--- src/rtl/store_pkg.sv ---
// rtl/store_pkg.sv - shared encodings, FSM states and buffer entry type for the store issue path
package store_pkg;

  localparam logic [1:0] ST_SB = 2'b00;
  localparam logic [1:0] ST_SH = 2'b01;
  localparam logic [1:0] ST_SW = 2'b10;

  typedef enum logic {IDLE, ISSUE} state_t;

  typedef struct packed {
    logic [31:0] addr;
    logic [31:0] wdata;
    logic [3:0]  wstrb;
  } entry_t;

endpackage

--- src/rtl/store_issue_ctrl_if.sv ---
// rtl/store_issue_ctrl_if.sv - store request, memory write port and status signals of the store issue controller
interface store_issue_ctrl_if;

  logic        st_valid;
  logic        st_ready;
  logic [1:0]  st_sel;
  logic [31:0] st_addr;
  logic [31:0] st_data;
  logic        flush;
  logic        mem_valid;
  logic        mem_ready;
  logic [31:0] mem_addr;
  logic [31:0] mem_wdata;
  logic [3:0]  mem_wstrb;
  logic        misalign_err;
  logic        timeout_err;
  logic        busy;

  modport master (
    output st_valid, st_sel, st_addr, st_data, flush, mem_ready,
    input  st_ready, mem_valid, mem_addr, mem_wdata, mem_wstrb,
           misalign_err, timeout_err, busy
  );

  modport slave (
    input  st_valid, st_sel, st_addr, st_data, flush, mem_ready,
    output st_ready, mem_valid, mem_addr, mem_wdata, mem_wstrb,
           misalign_err, timeout_err, busy
  );

endinterface

--- src/rtl/store_fifo.sv ---
// rtl/store_fifo.sv - synchronous store buffer; can flush everything or everything but the head in flight
module store_fifo
  import store_pkg::*;
#(
  parameter  int DEPTH = 2,
  localparam int PW    = $clog2(DEPTH),
  localparam int CW    = $clog2(DEPTH + 1)
) (
  input  logic          clk,
  input  logic          rst_n,
  input  logic          push,
  input  logic          pop,
  input  logic          flush_keep_head,
  input  logic          flush_all,
  input  entry_t        din,
  output entry_t        head,
  output logic          full,
  output logic          empty,
  output logic [CW-1:0] count
);

  entry_t        mem [DEPTH];
  logic [PW-1:0] rd_ptr;
  logic [PW-1:0] wr_ptr;

  assign head  = mem[rd_ptr];
  assign full  = (count == CW'(DEPTH));
  assign empty = (count == '0);

  always_ff @(posedge clk) begin
    if (push) mem[wr_ptr] <= din;
  end

  // Pointers wrap naturally because DEPTH is a power of two.
  always_ff @(posedge clk or negedge rst_n) begin
    if (!rst_n) begin
      rd_ptr <= '0;
      wr_ptr <= '0;
      count  <= '0;
    end else if (flush_all) begin
      wr_ptr <= rd_ptr;
      count  <= '0;
    end else if (flush_keep_head) begin
      rd_ptr <= pop ? rd_ptr + PW'(1) : rd_ptr;
      wr_ptr <= rd_ptr + PW'(1);
      count  <= pop ? '0 : CW'(1);
    end else begin
      if (push) wr_ptr <= wr_ptr + PW'(1);
      if (pop)  rd_ptr <= rd_ptr + PW'(1);
      count <= count + CW'(push) - CW'(pop);
    end
  end

endmodule

--- src/rtl/store_issue_ctrl.sv ---
// rtl/store_issue_ctrl.sv - aligns, lane-formats and buffers RV32I stores, then issues them to data memory with a watchdog
module store_issue_ctrl
  import store_pkg::*;
#(
  parameter int DEPTH   = 2,
  parameter int TIMEOUT = 16
) (
  input logic               clk,
  input logic               rst_n,
  store_issue_ctrl_if.slave bus
);

  localparam int TW = $clog2(TIMEOUT + 1);
  localparam int CW = $clog2(DEPTH + 1);

  state_t        state;
  state_t        state_nxt;
  entry_t        fmt;
  entry_t        head;
  logic          bad;
  logic          accept;
  logic          push;
  logic          pop;
  logic          handshake;
  logic          timeout_hit;
  logic          full;
  logic          empty;
  logic          ready_en;
  logic          mem_valid_c;
  logic          misalign_q;
  logic          timeout_q;
  logic [CW-1:0] count;
  logic [TW-1:0] timer;

  // ready_en keeps st_ready low through reset and rises on the first edge after release.
  assign bus.st_ready = ready_en && !full && !bus.flush;
  assign accept       = bus.st_valid && bus.st_ready;
  assign push         = accept && !bad;
  assign handshake    = (state == ISSUE) && bus.mem_ready;
  assign timeout_hit  = (state == ISSUE) && !bus.mem_ready && (timer == TW'(TIMEOUT - 1));
  assign pop          = handshake || timeout_hit;

  always_comb begin
    fmt       = '0;
    bad       = 1'b0;
    fmt.addr  = {bus.st_addr[31:2], 2'b00};
    case (bus.st_sel)
      ST_SB: begin
        fmt.wdata = {4{bus.st_data[7:0]}};
        fmt.wstrb = 4'b0001 << bus.st_addr[1:0];
      end
      ST_SH: begin
        fmt.wdata = {2{bus.st_data[15:0]}};
        fmt.wstrb = bus.st_addr[1] ? 4'b1100 : 4'b0011;
        bad       = bus.st_addr[0];
      end
      ST_SW: begin
        fmt.wdata = bus.st_data;
        fmt.wstrb = 4'b1111;
        bad       = (bus.st_addr[1:0] != 2'b00);
      end
      default: bad = 1'b1;
    endcase
  end

  store_fifo #(.DEPTH(DEPTH)) u_fifo (
    .clk             (clk),
    .rst_n           (rst_n),
    .push            (push),
    .pop             (pop),
    .flush_keep_head (bus.flush && (state == ISSUE)),
    .flush_all       (bus.flush && (state == IDLE)),
    .din             (fmt),
    .head            (head),
    .full            (full),
    .empty           (empty),
    .count           (count)
  );

  always_ff @(posedge clk or negedge rst_n) begin
    if (!rst_n) state <= IDLE;
    else        state <= state_nxt;
  end

  // After a handshake, stay in ISSUE only if an entry survives (no bubble between back-to-back writes).
  always_comb begin
    state_nxt   = state;
    mem_valid_c = 1'b0;
    case (state)
      IDLE: begin
        if (!empty && !bus.flush) state_nxt = ISSUE;
      end
      ISSUE: begin
        mem_valid_c = 1'b1;
        if (timeout_hit)
          state_nxt = IDLE;
        else if (handshake && !(((count > CW'(1)) && !bus.flush) || push))
          state_nxt = IDLE;
      end
      default: state_nxt = IDLE;
    endcase
  end

  always_ff @(posedge clk or negedge rst_n) begin
    if (!rst_n) begin
      timer      <= '0;
      ready_en   <= 1'b0;
      misalign_q <= 1'b0;
      timeout_q  <= 1'b0;
    end else begin
      ready_en   <= 1'b1;
      misalign_q <= accept && bad;
      timeout_q  <= timeout_hit;
      if ((state == ISSUE) && !pop) timer <= timer + TW'(1);
      else                          timer <= '0;
    end
  end

  assign bus.mem_valid    = mem_valid_c;
  assign bus.mem_addr     = mem_valid_c ? head.addr  : '0;
  assign bus.mem_wdata    = mem_valid_c ? head.wdata : '0;
  assign bus.mem_wstrb    = mem_valid_c ? head.wstrb : '0;
  assign bus.misalign_err = misalign_q;
  assign bus.timeout_err  = timeout_q;
  assign bus.busy         = (count != '0) || (state == ISSUE);

endmodule

--- src/flat_wrapper.sv ---
// flat-port wrapper written by rule: the top's interface ports become plain ports
module store_issue_ctrl_flat import store_pkg::*;
#(
  parameter int DEPTH   = 2,
  parameter int TIMEOUT = 16
)
  (clk, rst_n, bus_st_valid, bus_st_sel, bus_st_addr, bus_st_data, bus_flush, bus_mem_ready, bus_st_ready, bus_mem_valid, bus_mem_addr, bus_mem_wdata, bus_mem_wstrb, bus_misalign_err, bus_timeout_err, bus_busy);
  store_issue_ctrl_if bus_i ();
  input logic clk;
  input logic rst_n;
  input wire logic [$bits(bus_i.st_valid)-1:0] bus_st_valid;
  input wire logic [$bits(bus_i.st_sel)-1:0] bus_st_sel;
  input wire logic [$bits(bus_i.st_addr)-1:0] bus_st_addr;
  input wire logic [$bits(bus_i.st_data)-1:0] bus_st_data;
  input wire logic [$bits(bus_i.flush)-1:0] bus_flush;
  input wire logic [$bits(bus_i.mem_ready)-1:0] bus_mem_ready;
  output wire logic [$bits(bus_i.st_ready)-1:0] bus_st_ready;
  output wire logic [$bits(bus_i.mem_valid)-1:0] bus_mem_valid;
  output wire logic [$bits(bus_i.mem_addr)-1:0] bus_mem_addr;
  output wire logic [$bits(bus_i.mem_wdata)-1:0] bus_mem_wdata;
  output wire logic [$bits(bus_i.mem_wstrb)-1:0] bus_mem_wstrb;
  output wire logic [$bits(bus_i.misalign_err)-1:0] bus_misalign_err;
  output wire logic [$bits(bus_i.timeout_err)-1:0] bus_timeout_err;
  output wire logic [$bits(bus_i.busy)-1:0] bus_busy;
  assign bus_i.st_valid = bus_st_valid;
  assign bus_i.st_sel = bus_st_sel;
  assign bus_i.st_addr = bus_st_addr;
  assign bus_i.st_data = bus_st_data;
  assign bus_i.flush = bus_flush;
  assign bus_i.mem_ready = bus_mem_ready;
  assign bus_st_ready = bus_i.st_ready;
  assign bus_mem_valid = bus_i.mem_valid;
  assign bus_mem_addr = bus_i.mem_addr;
  assign bus_mem_wdata = bus_i.mem_wdata;
  assign bus_mem_wstrb = bus_i.mem_wstrb;
  assign bus_misalign_err = bus_i.misalign_err;
  assign bus_timeout_err = bus_i.timeout_err;
  assign bus_busy = bus_i.busy;
  store_issue_ctrl #(.DEPTH(DEPTH), .TIMEOUT(TIMEOUT)) u_core (.clk(clk), .rst_n(rst_n), .bus(bus_i));
endmodule
--- config.mk ---
export PLATFORM = asap7
export DESIGN_NAME = store_issue_ctrl_flat
export DESIGN_NICKNAME = d
export VERILOG_FILES = /design/src/rtl/store_pkg.sv /design/src/rtl/store_issue_ctrl_if.sv /design/src/rtl/store_fifo.sv /design/src/rtl/store_issue_ctrl.sv /design/src/flat_wrapper.sv
export SDC_FILE = /design/constraint.sdc
export NUM_CORES = 1
export LEC_CHECK = 0
export BUFFER_PORTS_ARGS = -buffer_cell BUFx2_ASAP7_75t_R
export CAP_MARGIN = 25
export CORE_UTILIZATION = 41
export CORNER = BC
export DETAILED_ROUTE_END_ITERATION = 16
export PLACE_DENSITY = 0.72
export SLEW_MARGIN = 10
export SYNTH_ARGS = -nofsm -noshare
export SYNTH_HDL_FRONTEND = slang
export SYNTH_SLANG_ARGS = --single-unit
--- constraint.sdc ---
# times in ps, capacitances in fF
create_clock -name clk -period 620 [get_ports clk]
set_input_delay 124 -clock clk [delete_from_list [all_inputs] [get_ports clk]]
set_output_delay 124 -clock clk [all_outputs]
set_load 5 [all_outputs]
=== Yosys cells after proc, flatten, opt, wreduce, memory -nomap -nowiden ===
Memories as Yosys holds them, arrays and structs flattened.
Index checks and enable logic that the tools add are counted.

* ROM bits: 0
* Latch bits: 0
* Input port bits: 71
* Memories: 1
* Output and inout port bits: 73
* Logic and storage cells: 72
* RAM bits: 132
* Register bits: 13

{| class="wikitable"
|+ Memory list
! name !! depth !! width !! read ports !! clocked after memory_dff !! write ports !! RTL line !! RTL
|-
| u_core.u_fifo.mem || 2 || 66 || 1 || 0 || 1 || store_fifo.sv:22 || <nowiki>entry_t mem [DEPTH];</nowiki>
|}

* Equal/unequal tests: 4
* Muxes and demuxes: 20
* Reductions and logical operators: 30
* Add/subtract/negate cells: 5
* Div/mod/pow operators: 0
* Multiply operators: 0
* Shift operators: 1
* Bitwise operators: 2
* Order comparisons: 1

{| class="wikitable"
|+ Operators with widths
! kind !! number
|-
| one-hot mux 36 bit (3 select lines) || 1
|-
| 2-to-1 mux 32 bit || 2
|-
| logical AND 1 bit || 14
|-
| 2-to-1 mux 1 bit || 10
|-
| 2-to-1 mux 4 bit || 2
|-
| logical NOT 1 bit || 7
|-
| adder 5 x 1 -> 5 bit (second input constant) || 1
|-
| equality test 5 x 4 -> 1 bit (second input constant) || 1
|-
| 2-to-1 mux 5 bit || 1
|-
| equality test 2 bit (second input constant) || 2
|-
| logical NOT 2 bit || 2
|-
| 2-to-1 mux 2 bit || 2
|-
| nonzero test 2 bit || 2
|-
| left shift 1 x 2 -> 4 bit (first input constant) || 1
|-
| logical OR 1 bit || 3
|-
| one-hot mux 1 bit (3 select lines) || 1
|-
| nonzero test 3 bit || 1
|-
| adder 1 bit (second input constant) || 2
|-
| adder 2 x 1 -> 2 bit || 1
|-
| equality test 2 x 1 -> 1 bit (second input constant) || 1
|-
| > comparator 2 x 1 -> 1 bit (second input constant) || 1
|-
| NOT 1 bit || 2
|-
| one-hot mux 1 bit (2 select lines) || 1
|-
| AND reduction 2 bit || 1
|-
| subtractor 2 x 1 -> 2 bit || 1
|}

=== Longest topological paths before layout ===
Gate-level depths: netlist of run 1.

* Depth in word-level cells: 12
* Gate-level depth with buffers: 8
* Gate-level depth less buffers: 5

=== Cells and area by module ===
From an unflattened synthesis of run 1, not the netlist that was laid out.

* Cells, all modules: 831
* Area, all modules: 108.781 µm²

{| class="wikitable"
|+ By module, submodules not included
! module !! area each (µm²) !! times used !! cells an instance !! seq. area each (µm²)
|-
| store_fifo || 87.145 || 1 || 623 || 41.174
|-
| store_issue_ctrl || 21.637 || 1 || 208 || 3.412
|}

=== Worst setup path before layout of run 1 ===
OpenSTA, ideal clock, no wires.

* Kind: input to output
* Start point: input bus_flush
* End point: output bus_st_ready
* Data required time: 496.0 ps
* Path buffers: 0
* Data arrival time: 163.3 ps
* Stages on the path: 2
* Slack: 332.7 ps
* Cell sequence: OR2x2 AOI21x1

* Cells in the longest elaborated chain, start to end: 2

{| class="wikitable"
|+ RTL lines
! element !! RTL line !! RTL
|-
| start, declared || flat_wrapper.sv:15 || <nowiki>input wire logic [$bits(bus_i.flush)-1:0] bus_flush;</nowiki>
|-
| logical NOT 1 bit || store_issue_ctrl.sv:36 || <nowiki>assign bus.st_ready = ready_en && !full && !bus.flush;</nowiki>
|-
| logical AND 1 bit || store_issue_ctrl.sv:36 ||
|-
| end, declared || flat_wrapper.sv:17 || <nowiki>output wire logic [$bits(bus_i.st_ready)-1:0] bus_st_ready;</nowiki>
|}

No other way between the ends.

=== Worst setup path in the final report of run 1 ===
* Start point: register u_core.state
* End point: output bus_mem_addr[12]

* Cells in the longest elaborated chain, start to end: 2

{| class="wikitable"
|+ RTL lines
! element !! RTL line !! RTL
|-
| start, declared || store_issue_ctrl.sv:16 || <nowiki>state_t state;</nowiki>
|-
| start signal, assigned || store_issue_ctrl.sv:82 || <nowiki>else state <= state_nxt;</nowiki>
|-
| 2-to-1 mux 1 bit || store_issue_ctrl.sv:89 || <nowiki>case (state)</nowiki>
|-
| 2-to-1 mux 32 bit || store_issue_ctrl.sv:120 || <nowiki>assign bus.mem_addr = mem_valid_c ? head.addr : '0;</nowiki>
|-
| end, declared || flat_wrapper.sv:19 || <nowiki>output wire logic [$bits(bus_i.mem_addr)-1:0] bus_mem_addr;</nowiki>
|}

No other way between the ends.

==> results.yml, run 1 <==
floorplan:
  io_pins: 144
  initial_core_util: 0.416
  rows: 58
  dieArea_sq_um: 319
  fp.coreArea_sq_um: 248
  die_x_microns: 17.9
  die_height_microns: 17.9
global_route:
  track_usage: 0.0803
  grt_pass1_vias: 6738
  overflow: 0
  grt_start_max_net_pins: 89
  grt_pass1_wl_microns: 3320
detailed_routing:
  drtIter0Drc: 215
  routed_wl_microns: 2110
  wl_per_cell_microns: 2.02
  num_vias: 7146
  final_antenna_net_count: 0
  drc_errors: 0
  viasPerCell: 6.86
  dr.pass1.iters: 4
status:
  status: "finished, final reports clean"
sta:
  skew_ps: 4.77
  slew_headroom: 0.254
  rsz0062_at_grt: "no"
  tightest_slew_ps: 239
  finalCritPeriodShare: 0.675
  fin_setup_tns_ps: 0
  whs_ps: 36.2
  setup_viol: 0
  hold_viol: 0
  fin_crit_ps: 419
  timing.fmax_mhz: 2390
  setup_ws_ps: 201
  drv_slew: 0
cells_and_area:
  fin_util: 0.475
  fin_cells: 1041
  final_common_cell: "BUFx2"
  drive_gt1_frac: 0.467
  fin_area_sq_um: 118
  syn_to_final_growth_pct: 14.2
  num-nets-final: 985
  most-common-layout-cells: "BUFx2 (141), DFFHQNx1 (132), NAND2x1 (99)"
  n_antenna_cell: 0
synthesis:
  synth_top_area_frac: 0.374
  synth-seq-area-share: 0.421
  yosysWarnings: 1
  ys_ff_latch: 145
  synth_cell_types: 35
  yosysTopAreaCell: "DFFHQNx1"
  avgSynthCellArea_sq_um: 0.129
  syn-instance-count: 796
  syn_area_sq_um: 103
  ys_top_cells_by_area: "DFFHQNx1 (37%), OA211x2 (9.1%), NAND2x1 (8.4%), AO21x2 (5.0%), OA21x2 (5.0%)"
min_path:
  min-delay-start: "u_core.u_fifo.mem[1][31]$_DFFE_PP_"
  holdPathStages: 1
  min_path_type: "register to register"
  worstHoldEndpoint: "u_core.u_fifo.mem[1][31]$_DFFE_PP_"
clock_tree:
  clk_latency_ps: 63
  clkSlewWorstSetupHoldPaths_ps: 12
  numCtsBuffers: 17
  cts_hold_buf: 0
  clockRootBuffer: "BUFx4"
  ctsResizeCount: 0
  clock-sinks: 145
  postCtsSetupRepairBufs: 0
  cts_tree: "built"
  htreeDepth: 4
  clockBufferDepth: 2
critical_path:
  r2r-end: "u_core.u_fifo.mem[1][32]$_DFFE_PP_"
  cp.required_ps: 496
  cp-start-kind: "register"
  critPathArrivalTime_ps: 295
  worstPathCellList: "INVx1 -> BUFx12f -> BUFx3 -> OA211x2 -> BUFx2"
  ff2ff_setup_slack_ps: 316
  critPathLaunch: "u_core.state$_DFF_PN0_"
  reg2reg_depth: 5
  r2r-start: "u_core.u_fifo.count[1]$_DFF_PN0_"
  crit_slowest_cell: "INVx1"
  worstSetupPathType: "register to output port"
  path_max_fanout: 26
  cp-end-kind: "output port"
  critical-path-max-stage-delay_ps: 56
pwr:
  p_sw_mw: 0.642
  power_density_nw_per_um2: 16100
  intPower_mw: 1.26
  power.total_mw: 1.90
  leakagePower_nw: 72.7
  p_clk_frac: 0.196
  p_sw_frac: 0.338
  pwr-share-comb: 0.409
  ir_worst_vdd_v: 0.00409
  p_seq_frac: 0.395
placement:
  pre_cts_ws_ps: 229
  port_buffers: 141
  place_inst: 1011
  dpl-instance-area_sq_um: 112
  place_congestion: 0.537
  dp.final_hpwl_microns: 1390
job:
  cap_violations: 0
==> flip-flops by register name, indices dropped and copies added (netlist names) <==
name                     flops
u_core.timer                 5
u_core.bus.timeout_err       1
u_core.state                 1
u_core.bus.misalign_err      1
u_core.u_fifo.rd_ptr         1
u_core.u_fifo.wr_ptr         1
u_core.ready_en              1
u_core.u_fifo.count          2
u_core.u_fifo.mem          132
==> cells by family after synthesis <==
family	Yosys count	synth area share
xor+xnor	4	0.00623
other cells	2	0.000849
simple gates	231	0.197
compound gates	264	0.280
flops	145	0.421
buf+inv	150	0.0944
==> area by class of cell <==
cell class                 count  area (sq um)
tie                           16         0.700
timing repair buffer         146          10.9
inverter                      89          3.91
fill                        1315           130
tap                          116          3.38
sequential                   145          43.4
clock inverter                 5         0.452
multi-input combinational    499          49.8
clock buffer                  25          4.99
==> layer usage <==
layer  wire length [microns]  vias to the layer above  global-route usage  part of all wire
M4                       199                      106              0.0315             0.094
M1                         -                     2874                   -                 -
M2                       858                     3797               0.188              0.41
M7                         0                        -                   0                 0
M3                       963                      369               0.149              0.46
M5                        85                        0              0.0268             0.040
M6                         0                        0                   0                 0
==> power groups by stage <==
stage | Clock [mW] | Combinational, mW | Sequential, mW
2_1_floorplan | 0 | 0.652 | 0.753
3_3_place_gp | 0 | 0.770 | 0.762
3_5_place_dp | 0 | 0.773 | 0.763
4_1_cts | 0.376 | 0.777 | 0.752
5_1_grt | 0.388 | 0.813 | 0.759
6_report | 0.372 | 0.777 | 0.751
==> worst max-delay path by stage <==
| stage | endpoint | slack [ps] |
|---|---|---|
| floorplan | bus_st_ready | 333 |
| global placement | u_core.u_fifo.mem[0][41]$_DFFE_PP_ | 231 |
| detailed placement | u_core.u_fifo.mem[0][41]$_DFFE_PP_ | 229 |
| CTS | bus_mem_addr[12] | 200 |
| global route | bus_mem_addr[12] | 188 |
| finish | bus_mem_addr[12] | 201 |
==> critical path: cells and delay by family, from the launching register on <==
family,cells,cell delay [ps]
buffers and inverters,4,133
AOI/OAI and AO/OA,1,36
DFF,1,56
==> Yosys cell counts (all sizes together) <==
master and number:
AND3 25, AND5 2, OAI21 3, AO21 86
DFFHQN 132, OA22 1, AND2 47, TIELO 1
BUF 61, OR3 7, AOI221 1, OR4 1
AOI21 23, AO22 16, AOI211 1, AO211 1
AO221 1, OR2 18, TIEHI 1, XOR2 3
DFFASRHQN 13, NOR2 32, OA211 80, XNOR2 1
OA21 50, NAND2 99, INV 89, OAI22 1
Power figures use the tool's default switching activity.
==> run 2, diff against run 1 <==
- ABC_AREA: not set -> 1
- clock period: 620 -> 440 ps (I/O delays scaled with it)
==> results.yml, run 2 <==
sta:
  skew_ps: 5.55
  fin_crit_ps: 359
  setup_ws_ps: 81.1
  hold_viol: 0
  slew_headroom: 0.389
  setup_viol: 0
  timing.fmax_mhz: 2790
  tightest_slew_ps: 195
  drv_slew: 0
  finalCritPeriodShare: 0.816
  fin_setup_tns_ps: 0
  rsz0062_at_grt: "no"
clock_tree:
  clockBufferDepth: 2
  clock-sinks: 145
  clkSlewWorstSetupHoldPaths_ps: 13
  cts_hold_buf: 0
  postCtsSetupRepairBufs: 0
  cts_tree: "built"
  htreeDepth: 4
  clk_latency_ps: 63
  ctsResizeCount: 0
  numCtsBuffers: 17
  clockRootBuffer: "BUFx4"
detailed_routing:
  dr.max_layer_used: "M5"
  drtIter0Drc: 133
  dr.pass1.iters: 4
  wl_per_cell_microns: 1.88
  final_antenna_net_count: 0
  routed_wl_microns: 2040
  drc_errors: 0
  dr_wl_m4_microns: 209
  wl_m2_microns: 867
  viasPerCell: 6.57
  wl_m3_microns: 923
  num_vias: 7132
floorplan:
  die_height_microns: 17.9
  fp.coreArea_sq_um: 248
  rows: 58
  initial_core_util: 0.417
  io_pins: 144
  die_x_microns: 17.9
  dieArea_sq_um: 320
pwr:
  ir_worst_vdd_v: 0.00800
  power_density_nw_per_um2: 24800
  leakagePower_nw: 66.1
  power.total_mw: 2.94
synthesis:
  syn-instance-count: 833
  ys_top_cells_by_area: "DFFHQNx1 (37%), AO21x1 (12%), NOR2x1 (11%), OA21x2 (8.4%), INVx1 (5.2%)"
  yosys-top-cells-count: "AO21x1 (141), DFFHQNx1 (132), NOR2x1 (130)"
  synth_comb_area_leader: "compound AO/OA/AOI/OAI gates"
  synth-seq-area-share: 0.420
  yosys.area_share.simple: 0.164
  synth_top_area_frac: 0.372
  synth_adder_area_share: 0
  ys.flop_type: "DFFHQNx1"
  yosysTopAreaCell: "DFFHQNx1"
  avgSynthCellArea_sq_um: 0.124
  syn_area_sq_um: 103
  synthXorXnorAreaFrac: 0.00155
  synth_cell_types: 34
  synth-compound-area-share: 0.304
  yosysMostFrequentCell: "AO21x1"
  postSynth.asyncResetShare: 0.0897
  yosysWarnings: 1
  ys_ff_latch: 145
status:
  status: "finished, final reports clean"
cells_and_area:
  regMostFlops: "u_core.u_fifo.mem"
  n_antenna_cell: 0
  fillers: 1331
  largest_reg_flops: 132
  most-common-layout-cells: "AO21x1 (141), BUFx2 (141), DFFHQNx1 (132)"
  reg.largest.list: "u_core.u_fifo.mem (132), u_core.timer (5), u_core.u_fifo.count (2)"
  fin_util: 0.478
  num-nets-final: 1029
  drive_gt1_frac: 0.339
  syn_to_final_growth_pct: 14.6
critical_path:
  critPathArrivalTime_ps: 271
  cp.required_ps: 352
  cp-start-kind: "register"
  worstSetupPathType: "register to output port"
  path_max_fanout: 67
  cp-end-kind: "output port"
placement:
  dp.final_hpwl_microns: 1370
  pre_cts_ws_ps: 132
  port_buffers: 141
  place_congestion: 0.527
global_route:
  track_usage: 0.0770
  grt_start_max_net_pins: 70
  overflow: 0
  grt_pass1_vias: 6581
  grt_pass1_wl_microns: 3230
job:
  cap_violations: 0
min_path:
  min_path_type: "input pin to async pin"
run 2: cells by family after synthesis:
group	count (synthesis)
other cells	2
compound gates	315
buf+inv	183
flops	145
simple gates	187
xor+xnor	1
run 2: area by class of cell:
cell class,instances,area (sq um),share of cell area
Tie cell,16,0.700,0.00590
Tap cell,116,3.38,0.0285
Timing Repair Buffer,147,11.2,0.0941
Clock buffer,19,3.92,0.0331
Inverter,128,5.77,0.0487
Clock inverter,12,1.60,0.0135
Sequential cell,145,43.4,0.366
Multi-Input combinational cell,503,48.6,0.410
run 2: worst max-delay path, stage by stage, from the launching register on:
cell and delay (ps):
DFFASRHQNx1 48, INVx2 68, AO21x1 41, AOI21x1 11
BUFx2 24
run 2: worst paths after layout:
kind | end | slack (ps) | start | depth (start not counted)
max reg2reg | u_core.u_fifo.mem[0][60]$_DFFE_PP_ | 192 | u_core.u_fifo.count[1]$_DFF_PN0_ | 9
max in group asynchronous | u_core.u_fifo.count[1]$_DFF_PN0_ | 399 | rst_n | 1
min reg2reg | u_core.u_fifo.mem[0][63]$_DFFE_PP_ | 45 | u_core.u_fifo.mem[0][63]$_DFFE_PP_ | 2
max | bus_mem_wdata[11] | 81 | u_core.u_fifo.rd_ptr$_DFFE_PN0P_ | 4
min in group clk | u_core.u_fifo.mem[0][63]$_DFFE_PP_ | 45 | u_core.u_fifo.mem[0][63]$_DFFE_PP_ | 2
min | u_core.timer[0]$_DFF_PN0_ | 27 | rst_n | 1
run 2: power breakdown:
| part | total [mW] | switching [mW] | internal, mW | leakage, nW |
|---|---|---|---|---|
| clock | 0.494 | 0.224 | 0.270 | 4.69 |
| combinational | 1.39 | 0.738 | 0.648 | 39.3 |
| sequential | 1.06 | 0.129 | 0.929 | 22.1 |
| total | 2.94 | 1.09 | 1.85 | 66.1 |
run 2: per-layer routing:
metal / global-route usage / vias to the layer above
M6: 0 / 0
M5: 0.0166 / 0
M4: 0.0285 / 56
M3: 0.144 / 370
M2: 0.189 / 3792
M1: - / 2914
M7: 0 / -
run 2: per-stage QoR:
step	cells	hold WS, ps	area, sq um
after floorplan	847	43.5	104
after CTS	1085	25.7	118
after global placement	1054	44.5	113
final	1086	26.6	119
after detailed placement	1054	44.6	113
after global routing	1086	25.8	119
==> run 3, diff against run 2 <==
- PLACE_DENSITY: 0.72 -> 0.74
- clock period: 440 -> 330 ps (I/O delays scaled with it)
==> results.yml, run 3 (synthesis gave the netlist of run 2 again) <==
status:
  status: "finished, final reports clean"
detailed_routing:
  num_vias: 7132
  drc_errors: 0
  wl_per_cell_microns: 1.87
  wl_m3_microns: 882
  dr.pass1.iters: 4
  final_antenna_net_count: 0
  wl_m2_microns: 880
  drtIter0Drc: 126
  dr_wl_m4_microns: 228
  viasPerCell: 6.55
  routed_wl_microns: 2040
clock_tree:
  htreeDepth: 4
  cts_tree: "built"
  postCtsSetupRepairBufs: 0
  ctsResizeCount: 0
  clock-sinks: 145
  clockRootBuffer: "BUFx4"
  cts_hold_buf: 0
  clockBufferDepth: 2
  clk_latency_ps: 62
  numCtsBuffers: 17
  clkSlewWorstSetupHoldPaths_ps: 13
global_route:
  grt_pass1_vias: 6451
  overflow: 0
  track_usage: 0.0770
  grt_start_max_net_pins: 70
  grt_pass1_wl_microns: 3210
pwr:
  power_density_nw_per_um2: 33000
  leakagePower_nw: 65.7
  ir_worst_vdd_v: 0.0108
critical_path:
  cp-end-kind: "output port"
  critical-path-max-stage-delay_ps: 53
  cp.required_ps: 264
  cp-start-kind: "register"
  crit_slowest_cell: "INVx2"
  worstSetupPathType: "register to output port"
  critPathArrivalTime_ps: 236
  crit_top_cell: "OA21x2"
  path_max_fanout: 43
  worstPathCellList: "INVx2 -> OA21x2 -> OA21x2 -> BUFx2"
cells_and_area:
  final_common_cell: "BUFx2"
  reg.largest.list: "u_core.u_fifo.mem (132), u_core.timer (5), u_core.u_fifo.count (2)"
  num-nets-final: 1032
  largest_reg_flops: 132
  n_antenna_cell: 0
  drive_gt1_frac: 0.341
  regMostFlops: "u_core.u_fifo.mem"
  fillers: 1304
  most-common-layout-cells: "BUFx2 (142), AO21x1 (141), DFFHQNx1 (132)"
  multi_input_area_sq_um: 48.6
  syn_to_final_growth_pct: 14.9
  regArea_sq_um: 43.4
  fin_cells: 1089
  fin_util: 0.480
placement:
  pre_cts_ws_ps: 77.7
  place_inst: 1058
  place_congestion: 0.540
  port_buffers: 141
  dp.final_hpwl_microns: 1400
floorplan:
  dieArea_sq_um: 320
  die_height_microns: 17.9
  initial_core_util: 0.417
  io_pins: 144
  fp.coreArea_sq_um: 248
  rows: 58
  die_x_microns: 17.9
sta:
  rsz0062_at_grt: "no"
  skew_ps: 3.75
  finalCritPeriodShare: 0.917
  fin_crit_ps: 302
  fin_setup_tns_ps: 0
  drv_slew: 0
  hold_viol: 0
  setup_ws_ps: 27.5
  slew_headroom: 0.551
  timing.fmax_mhz: 3310
  setup_viol: 0
  tightest_slew_ps: 144
  whs_ps: 5.89
min_path:
  min_path_type: "input pin to async pin"
job:
  cap_violations: 0
run 3: path summary, 6_finish.rpt:
kind | from | endpoint | slack [ps] | cells past startpoint
min in group clk | bus_flush | u_core.u_fifo.count[0]$_DFF_PN0_ | 28 | 3
min | rst_n | u_core.timer[0]$_DFF_PN0_ | 6 | 1
min reg2reg | u_core.u_fifo.mem[0][63]$_DFFE_PP_ | u_core.u_fifo.mem[0][63]$_DFFE_PP_ | 45 | 2
max in group asynchronous | rst_n | u_core.bus.misalign_err$_DFF_PN0_ | 309 | 1
max | u_core.state$_DFF_PN0_ | bus_mem_addr[2] | 28 | 4
max reg2reg | u_core.u_fifo.count[1]$_DFF_PN0_ | u_core.u_fifo.mem[0][36]$_DFFE_PP_ | 85 | 8
run 3: area by class of cell:
class,count,area share
multi-input combinational,503,0.409
timing repair buffer,150,0.0946
tie,16,0.00589
tap,116,0.0285
clock inverter,11,0.0150
clock buffer,20,0.0336
inverter,128,0.0486
sequential,145,0.365
run 3: report_power, final:
group          switching [mW]  internal (mW)
sequential              0.172           1.24
combinational           0.986          0.867
clock                   0.300          0.364
run 3: critical path, delay by kind of cell, from the launching register on:
kind | cells | cell delay, ps
buffers and inverters | 2 | 72
AOI/OAI and AO/OA | 2 | 43
DFF | 1 | 45
run 3: metrics by stage:
stage | area (sq um) | power, mW
2_1_floorplan | 104 | 2.96
3_3_place_gp | 113 | 3.29
3_5_place_dp | 113 | 3.30
4_1_cts | 119 | 3.95
5_1_grt | 119 | 4.06
6_report | 119 | 3.93
run 3: metal layers:
metal	global-route usage	share of wire	vias up
M7	0	0	-
M6	0	0	0
M5	0.0189	0.022	0
M4	0.0348	0.11	62
M3	0.135	0.43	381
M2	0.191	0.43	3769
M1	-	-	2920
